$ cat config.mk
export PLATFORM = ihp-sg13g2
export DESIGN_NAME = mips_instr_encoder_flat
export DESIGN_NICKNAME = d
export VERILOG_FILES = /design/src/rtl/mips_instr_encoder_if.sv /design/src/rtl/mips_instr_encoder.sv /design/src/flat_wrapper.sv
export SDC_FILE = /design/constraint.sdc
export NUM_CORES = 1
export LEC_CHECK = 0
export ABC_AREA = 1
export BUFFER_PORTS_ARGS = -buffer_cell sg13g2_buf_2
export CORE_MARGIN = 20
export CORE_UTILIZATION = 35
export CTS_CLUSTER_DIAMETER = 100
export CTS_CLUSTER_SIZE = 5
export DETAILED_ROUTE_END_ITERATION = 16
export GPL_TIMING_DRIVEN = 0
export SLEW_MARGIN = 0
export SYNTH_ARGS = -nofsm -noshare
export SYNTH_HDL_FRONTEND = slang
export SYNTH_SLANG_ARGS = --single-unit
$ cat constraint.sdc
create_clock -name clk -period 1.61 [get_ports clk]
set_input_delay 0.322 -clock clk [delete_from_list [all_inputs] [get_ports clk]]
set_output_delay 0.322 -clock clk [all_outputs]
set_load 0.05 [all_outputs]
$ cat src/rtl/mips_instr_encoder_if.sv
// Request/IMEM bus of the MIPS instruction encoder.
// master = requester/IMEM side, slave = encoder.
interface mips_instr_encoder_if #(
   parameter int ADDR_W = 10
);
   logic              in_valid;
   logic              in_ready;
   logic [3:0]        kind;
   logic [4:0]        rs;
   logic [4:0]        rt;
   logic [4:0]        rd;
   logic [4:0]        shamt;
   logic [5:0]        funct;
   logic [25:0]       imm;
   logic              addr_load;
   logic [ADDR_W-1:0] addr_in;
   logic              imem_we;
   logic              imem_ready;
   logic [ADDR_W-1:0] imem_addr;
   logic [31:0]       imem_wdata;
   logic              err_illegal;
   logic [7:0]        err_count;
   logic [15:0]       words_written;

   modport master (
      output in_valid, kind, rs, rt, rd, shamt, funct, imm, addr_load, addr_in, imem_ready,
      input  in_ready, imem_we, imem_addr, imem_wdata, err_illegal, err_count, words_written
   );

   modport slave (
      input  in_valid, kind, rs, rt, rd, shamt, funct, imm, addr_load, addr_in, imem_ready,
      output in_ready, imem_we, imem_addr, imem_wdata, err_illegal, err_count, words_written
   );
endinterface

$ cat src/rtl/mips_instr_encoder.sv
// Packs instruction class + operand fields into a 32-bit MIPS word, buffers
// it in a small FIFO and writes it to IMEM at a self-incrementing address.
module mips_instr_encoder #(
   parameter int DEPTH     = 4,
   parameter int ADDR_W    = 10,
   parameter int BASE_ADDR = 0
) (
   input logic                  clk,
   input logic                  reset,
   mips_instr_encoder_if.slave  bus
);
   localparam int AW = $clog2(DEPTH);
   localparam int CW = AW + 1;

   logic [31:0]       r_mem [DEPTH];
   logic [AW-1:0]     r_wr_idx;
   logic [AW-1:0]     r_rd_idx;
   logic [CW-1:0]     r_cnt;
   logic [ADDR_W-1:0] r_ptr;
   logic              r_err_illegal;
   logic [7:0]        r_err_count;
   logic [15:0]       r_words;

   logic        w_legal;
   logic [31:0] w_word;
   logic        w_ready;
   logic        w_acc;
   logic        w_push;
   logic        w_pop;
   logic        w_nonempty;

   // Field packing per instruction class; kinds 14/15 are flagged illegal.
   always_comb begin
      w_legal = 1'b1;
      w_word  = 32'h0;
      case (bus.kind)
         4'd0:  w_word = {6'b000000, bus.rs, bus.rt, bus.rd, bus.shamt, bus.funct};
         4'd1:  w_word = {6'b000010, bus.imm};
         4'd2:  w_word = {6'b000011, bus.imm};
         4'd3:  w_word = {6'b000100, bus.rs, bus.rt, bus.imm[15:0]};
         4'd4:  w_word = {6'b000101, bus.rs, bus.rt, bus.imm[15:0]};
         4'd5:  w_word = {6'b001000, bus.rs, bus.rt, bus.imm[15:0]};
         4'd6:  w_word = {6'b001001, bus.rs, bus.rt, bus.imm[15:0]};
         4'd7:  w_word = {6'b001010, bus.rs, bus.rt, bus.imm[15:0]};
         4'd8:  w_word = {6'b001100, bus.rs, bus.rt, bus.imm[15:0]};
         4'd9:  w_word = {6'b001101, bus.rs, bus.rt, bus.imm[15:0]};
         4'd10: w_word = {6'b001110, bus.rs, bus.rt, bus.imm[15:0]};
         4'd11: w_word = {6'b010000, bus.rs, bus.rt, bus.rd, 11'b0};
         4'd12: w_word = {6'b100011, bus.rs, bus.rt, bus.imm[15:0]};
         4'd13: w_word = {6'b101011, bus.rs, bus.rt, bus.imm[15:0]};
         default: w_legal = 1'b0;
      endcase
   end

   // in_ready looks only at the registered count, so imem_ready never
   // reaches it combinationally.
   assign w_ready    = (r_cnt < CW'(DEPTH));
   assign w_acc      = bus.in_valid && w_ready;
   assign w_push     = w_acc && w_legal;
   assign w_nonempty = (r_cnt != '0);
   assign w_pop      = w_nonempty && bus.imem_ready;

   // FIFO storage; contents beyond count are don't-care, so no reset needed.
   always_ff @(posedge clk) begin
      if (w_push) r_mem[r_wr_idx] <= w_word;
   end

   // FIFO pointers/count, write pointer and status counters.
   always_ff @(posedge clk) begin
      if (reset) begin
         r_wr_idx      <= '0;
         r_rd_idx      <= '0;
         r_cnt         <= '0;
         r_ptr         <= ADDR_W'(BASE_ADDR);
         r_err_illegal <= 1'b0;
         r_err_count   <= 8'h0;
         r_words       <= 16'h0;
      end else begin
         if (w_push) r_wr_idx <= r_wr_idx + 1'b1;
         if (w_pop)  r_rd_idx <= r_rd_idx + 1'b1;
         case ({w_push, w_pop})
            2'b10:   r_cnt <= r_cnt + 1'b1;
            2'b01:   r_cnt <= r_cnt - 1'b1;
            default: r_cnt <= r_cnt;
         endcase
         // A reload wins over the post-write increment.
         if (bus.addr_load)  r_ptr <= bus.addr_in & ~ADDR_W'(3);
         else if (w_pop)     r_ptr <= r_ptr + ADDR_W'(4);
         r_err_illegal <= w_acc && !w_legal;
         if (w_acc && !w_legal && r_err_count != 8'hFF) r_err_count <= r_err_count + 8'h1;
         if (w_pop) r_words <= r_words + 16'h1;
      end
   end

   assign bus.in_ready      = w_ready;
   assign bus.imem_we       = w_nonempty;
   assign bus.imem_wdata    = w_nonempty ? r_mem[r_rd_idx] : 32'h0;
   assign bus.imem_addr     = r_ptr;
   assign bus.err_illegal   = r_err_illegal;
   assign bus.err_count     = r_err_count;
   assign bus.words_written = r_words;
endmodule
$ cat src/flat_wrapper.sv
// flat-port wrapper written by rule: the top's interface ports become plain ports
module mips_instr_encoder_flat 
#(
   parameter int DEPTH     = 4,
   parameter int ADDR_W    = 10,
   parameter int BASE_ADDR = 0
)
  (clk, reset, bus_in_valid, bus_kind, bus_rs, bus_rt, bus_rd, bus_shamt, bus_funct, bus_imm, bus_addr_load, bus_addr_in, bus_imem_ready, bus_in_ready, bus_imem_we, bus_imem_addr, bus_imem_wdata, bus_err_illegal, bus_err_count, bus_words_written);
  mips_instr_encoder_if #(.ADDR_W(ADDR_W)) bus_i ();
  input logic clk;
  input logic reset;
  input wire logic [$bits(bus_i.in_valid)-1:0] bus_in_valid;
  input wire logic [$bits(bus_i.kind)-1:0] bus_kind;
  input wire logic [$bits(bus_i.rs)-1:0] bus_rs;
  input wire logic [$bits(bus_i.rt)-1:0] bus_rt;
  input wire logic [$bits(bus_i.rd)-1:0] bus_rd;
  input wire logic [$bits(bus_i.shamt)-1:0] bus_shamt;
  input wire logic [$bits(bus_i.funct)-1:0] bus_funct;
  input wire logic [$bits(bus_i.imm)-1:0] bus_imm;
  input wire logic [$bits(bus_i.addr_load)-1:0] bus_addr_load;
  input wire logic [$bits(bus_i.addr_in)-1:0] bus_addr_in;
  input wire logic [$bits(bus_i.imem_ready)-1:0] bus_imem_ready;
  output wire logic [$bits(bus_i.in_ready)-1:0] bus_in_ready;
  output wire logic [$bits(bus_i.imem_we)-1:0] bus_imem_we;
  output wire logic [$bits(bus_i.imem_addr)-1:0] bus_imem_addr;
  output wire logic [$bits(bus_i.imem_wdata)-1:0] bus_imem_wdata;
  output wire logic [$bits(bus_i.err_illegal)-1:0] bus_err_illegal;
  output wire logic [$bits(bus_i.err_count)-1:0] bus_err_count;
  output wire logic [$bits(bus_i.words_written)-1:0] bus_words_written;
  assign bus_i.in_valid = bus_in_valid;
  assign bus_i.kind = bus_kind;
  assign bus_i.rs = bus_rs;
  assign bus_i.rt = bus_rt;
  assign bus_i.rd = bus_rd;
  assign bus_i.shamt = bus_shamt;
  assign bus_i.funct = bus_funct;
  assign bus_i.imm = bus_imm;
  assign bus_i.addr_load = bus_addr_load;
  assign bus_i.addr_in = bus_addr_in;
  assign bus_i.imem_ready = bus_imem_ready;
  assign bus_in_ready = bus_i.in_ready;
  assign bus_imem_we = bus_i.imem_we;
  assign bus_imem_addr = bus_i.imem_addr;
  assign bus_imem_wdata = bus_i.imem_wdata;
  assign bus_err_illegal = bus_i.err_illegal;
  assign bus_err_count = bus_i.err_count;
  assign bus_words_written = bus_i.words_written;
  mips_instr_encoder #(.DEPTH(DEPTH), .ADDR_W(ADDR_W), .BASE_ADDR(BASE_ADDR)) u_core (.clk(clk), .reset(reset), .bus(bus_i));
endmodule
Word level (Yosys, flattened, before mapping):

Memories as Yosys holds them, arrays and structs flattened. A register that Yosys moved wholly into a read port is not among the register bits.
Cells that the tools add are included.

* order comparisons: 1
* eq/ne operators: 16
* div/mod/pow operators: 0
* reductions and logical operators: 12
* shift operators: 0
* $mul: 0
* mux-type cells: 10
* bitwise operators: 0
* add/subtract/negate cells: 7

Operators by type and width (count)
* one-hot mux 32 bit (14 select lines): 1
* two-way mux 32 bit: 1
* equality test 4 bit, second input constant: 6
* two-way mux 10 bit: 2
* adder 16 x 1 -> 16 bit, second input constant: 1
* equality test 4 x 3 -> 1 bit, second input constant: 4
* OR reduction 14 bit: 1
* adder 10 x 3 -> 10 bit, second input constant: 1
* adder 8 x 1 -> 8 bit, second input constant: 1
* equality test 4 x 2 -> 1 bit, second input constant: 2
* != test 8 bit, second input constant: 1
* one-hot mux 3 bit (2 select lines): 1
* logical AND 1 bit: 5
* adder 2 x 1 -> 2 bit, second input constant: 2
* equality test 4 x 1 -> 1 bit, second input constant: 1
* logical NOT 4 bit: 1
* two-way mux 2 bit: 2
* nonzero test 2 bit: 2
* adder 3 x 1 -> 3 bit, second input constant: 1
* < comparator 3 bit, second input constant: 1
* two-way mux 1 bit: 3
* nonzero test 3 bit: 1
* subtractor 3 x 1 -> 3 bit, second input constant: 1
* equality test 2 x 1 -> 1 bit, second input constant: 1
* 3 further kinds: 3

* register bits: 42
* bits in latches: 0
* RAM bits: 128
* ROM bits: 0
* input bits: 71
* logic and storage cells: 55
* output and inout bits: 69
* memories: 1

Memory list
* u_core.r_mem: depth 4, bits a word 32, read ports 1, clocked after Yosys merged registers in 1, wr ports 1, RTL line mips_instr_encoder.sv:15 `logic [31:0] r_mem [DEPTH];`

Depth between registers and ports, before layout:

* word-level depth: 6
* mapped depth: 12
* mapped depth without buffers: 12

Worst setup path after synthesis:

OpenSTA, ideal clock, no wires.

* path type: register to register
* from: register u_core.r_words[0] (netlist: u_core.bus.words_written[0])
* to: register u_core.r_words[15] (netlist: u_core.bus.words_written[15])
* period minus slack after synthesis: 1514 ps
* buffers on the path: 0
* setup time: 119 ps
* cell stages (with the launch flop): 10
* data required time: 1491 ps
* data arrival time: 1395 ps
* slack: 96 ps
* path through: dfrbpq_1 > nand2_2 > nor3_2 > nand3_1 > nor3_2 > nand4_1 > nor3_2 > nand3_1 > nand2b_2 > nor2b_2

* longest elaborated chain between the ends: 1

Ends and longest elaborated chain
* start: declaration: RTL line mips_instr_encoder.sv:22 `logic [15:0] r_words;`
* start signal: assignment: RTL line mips_instr_encoder.sv:91 `if (w_pop) r_words <= r_words + 16'h1;`
* adder 16 x 1 -> 16 bit: RTL line mips_instr_encoder.sv:91

Every way passes these cells.
A chain may end at the register's enable or synchronous reset.

==> flow_summary_export.csv <==
group,metric,value,unit
sta,finClkSkew,0.0225,ns
floorplanning,row_count,54,
synth,yosysMostFrequentCell,"a21oi_1",
synth,synthFlopType,"dfrbpq_1",
layout,area_delta_synth_final,41.4,%
drt,drt_first_pass_iters,5,
worst_setup_path,path_class,"register to output pin",
layout,drive_above_1_share,23.2,%
clocking,cts_tree,"built",
sta,setup_ws,-0.00400,ns
sta,min_period,1.61,ns
layout,regArea,8340,um2
drt,routed_wl,41.3,mm
power_and_ir_drop,p_leak,1470,nW
worst_setup_path,reg2regPathDepth,15,
floorplanning,die_h,247,um
synth,syn-cell-area,15000,um2
synth,ys_seq_elements,170,
clocking,clock-sinks,170,
placement,place_inst,1319,
synth,synth_top_area_share,55.4,%
worst_setup_path,start_kind,"register",
placement,routabilityCongestion,0.516,
power_and_ir_drop,pwr_density_cell,835,nW/um2
layout,nets,1458,
drt,drc,0,
synth,yosysTopAreaCell,"dfrbpq_1",
global_routing,antenna_found_initial,0,
outcome,violations,"max-fanout violations, negative setup slack",
sta,drv_fanout,1,
sta,fmax,620,MHz
drt,vias,7915,
floorplanning,initial_core_util,35.6,%
floorplanning,tap-cell-count,0,
clocking,clk_pin_slew_worst_paths,0.03,ns
worst_setup_path,critical_path_arrival,1.29,ns
layout,multi_input_area,5910,um2
synth,synth_warnings,1,
worst_setup_path,endpoint_kind,"output pin",
worst_hold_path,min_path_type,"input port to register",
job,drv_cap,0,
floorplanning,die_area,61100,um2
clocking,cts_inserted_buffers,49,
floorplanning,core_region_area,42200,um2
worst_setup_path,crit_fanout,8,
global_routing,grt_pass1_wl,60.3,mm
power_and_ir_drop,p_total,17.8,mW
clocking,cts_hold_buf,0,
layout,insertedDiodeCount,0,
sta,finalCritPeriodShare,100,%
sta,tightestPinTransition,0.414,ns
global_routing,grt_use_total,8.82,%
layout,nFillCells,2405,
synth,synth_cells,956,
clocking,cts_root_buf,"buf_8",
placement,dpl.hpwl,31.3,mm
synth,synth_seq_area_share,55.4,%
worst_setup_path,cp_data_required_time,1.29,ns
sta,setup_viol,1,
clocking,clock_latency,0.38,ns
placement,portBuffers,134,
sta,grt_setup_unrepaired,"yes",
drt,drt.antenna.violating_nets,0,
global_routing,grt_remaining_overflow,0,
outcome,status,"complete, but fails checks",
synth,ys_types,33,
synth,synthTopCellsByArea,"dfrbpq_1 (55%), a21oi_1 (11%), nor2_1 (7.4%)",
drt,drt_iter0_markers,484,
drt,vias_per_cell,5.67,
layout,fin_cells,1395,
global_routing,grt_pass1_vias,8070,
synth,synth_common_cells,"a21oi_1 (188), dfrbpq_1 (170), nor2_1 (154)",
sta,relSlewSlack,83.5,%
drt,avgRoutedWirePerCell,29.6,um
sta,hold_violations,0,
synth,syn_area_per_cell,15.7,um2
floorplanning,io_pins,140,
worst_hold_path,hold_depth,2,
clocking,cts_buffer_depth,3,
global_routing,grt_start_max_net_pins,17,
clocking,cts_max_level,5,
sta,maxSlewViolCount,0,
power_and_ir_drop,vdd_drop_max,14.5,mV
floorplanning,die_x,247,um
-- cell type report --
cell class	instances	share of cell area, %
plain buffers	60	3.73
clock inverters	10	0.256
tie cells	172	5.87
multi-input cells	636	27.8
repair buffers	213	13.8
clock buffers	49	7.08
flip-flops and latches	170	39.2
inverters	85	2.30
-- state kept, by name, indices dropped and copies added, names as in the netlist, named ones only --
signal,flops
u_core.bus.err_illegal,1
u_core.bus.words_written,16
u_core.bus.imem_addr,8
u_core.r_mem,128
u_core.bus.err_count,8
u_core.r_rd_idx,2
u_core.r_wr_idx,2
u_core.r_cnt,3
-- layer usage --
| metal | vias to the layer above | track usage, % | wire [um] |
|---|---|---|---|
| Metal1 | 4035 | - | - |
| Metal2 | 3598 | 20.5 | 19900 |
| Metal3 | 279 | 14.5 | 18500 |
| Metal4 | 3 | 1.02 | 2890 |
| Metal5 | - | 0 | 26 |
-- power by group --
part | switching (mW) | internal, mW
clock | 1.46 | 2.97
sequential | 0.400 | 7.33
combinational | 3.05 | 2.54
total | 4.91 | 12.8
-- through the flow --
stage          setup slack [ns]  cell area, um2  hold slack (ns)  utilization [%]  setup TNS (ns)
3_3_place_gp             -0.403           17500            0.289             41.4          -32.78
6_report               -0.00400           21300            0.153             50.3        -0.00400
5_1_grt                 -0.0454           21300            0.165             50.3          -0.259
4_1_cts                 0.00104           20800            0.135             49.3               0
3_5_place_dp             -0.812           17900            0.291             42.4          -77.60
2_1_floorplan            0.0963           16300            0.279                -               0
-- path summary, 6_finish.rpt --
kind / from / to / slack, ns
setup / recovery: register / bus_imem_wdata[0] / -0.004
hold / removal: reset / register / 0.15
setup reg to reg: u_core.r_cnt[1] / u_core.bus.words_written[9] / 0.08
hold reg to reg: u_core.r_mem[0][4] / u_core.r_mem[0][4] / 0.30
-- cell usage in the layout, fill, tap and decap left out, types with 2 or more instances in the layout --
master	instances
mux2_1	12
nor2b_2	2
nand2b_1	56
nand2_1	39
a22oi_1	33
buf_2	132
inv_4	4
buf_4	13
nor2_2	3
dfrbpq_1	165
nor3_2	7
tielo	2
buf_8	84
a21oi_2	36
inv_1	89
xor2_1	2
nor2b_1	4
a21oi_1	153
buf_16	31
nand3_1	36
nand3b_1	2
nor3_1	30
tiehi	170
xnor2_1	2
o21ai_1	57
inv_2	2
dfrbpq_2	5
nand2_2	3
nor2_1	152
nand4_1	2
buf_1	62
-- critical path: stages, from the launching register on --
cell	delay (ns)
dfrbpq_2	0.22
inv_4	0.05
buf_16	0.08
buf_8	0.08
buf_16	0.08
a21oi_1	0.07
o21ai_1	0.08
a21oi_2	0.13
buf_8	0.12
-- cells by family (layout without fill, tap and decap cells) --
kind of cell	count (synthesis)	after routing	synth area share [%]
multiplexers	12	12	1.45
other	2	172	0.0966
AO/OA/AOI/OAI	280	280	17.4
flip-flops	170	170	55.4
buffers and inverters	148	417	6.58
XOR/XNOR	4	4	0.386
AND/OR/NAND/NOR	340	340	18.7
-- timing repair --
item / in CTS / in global routing
pin swaps: 30 / 30
gates cloned: 0 / 0
resized for setup: 224 / 41
setup buffers: 7 / 13
endpoints found under the setup margin: 143 / 118
Note: power is estimated with default switching activity, not from simulation.
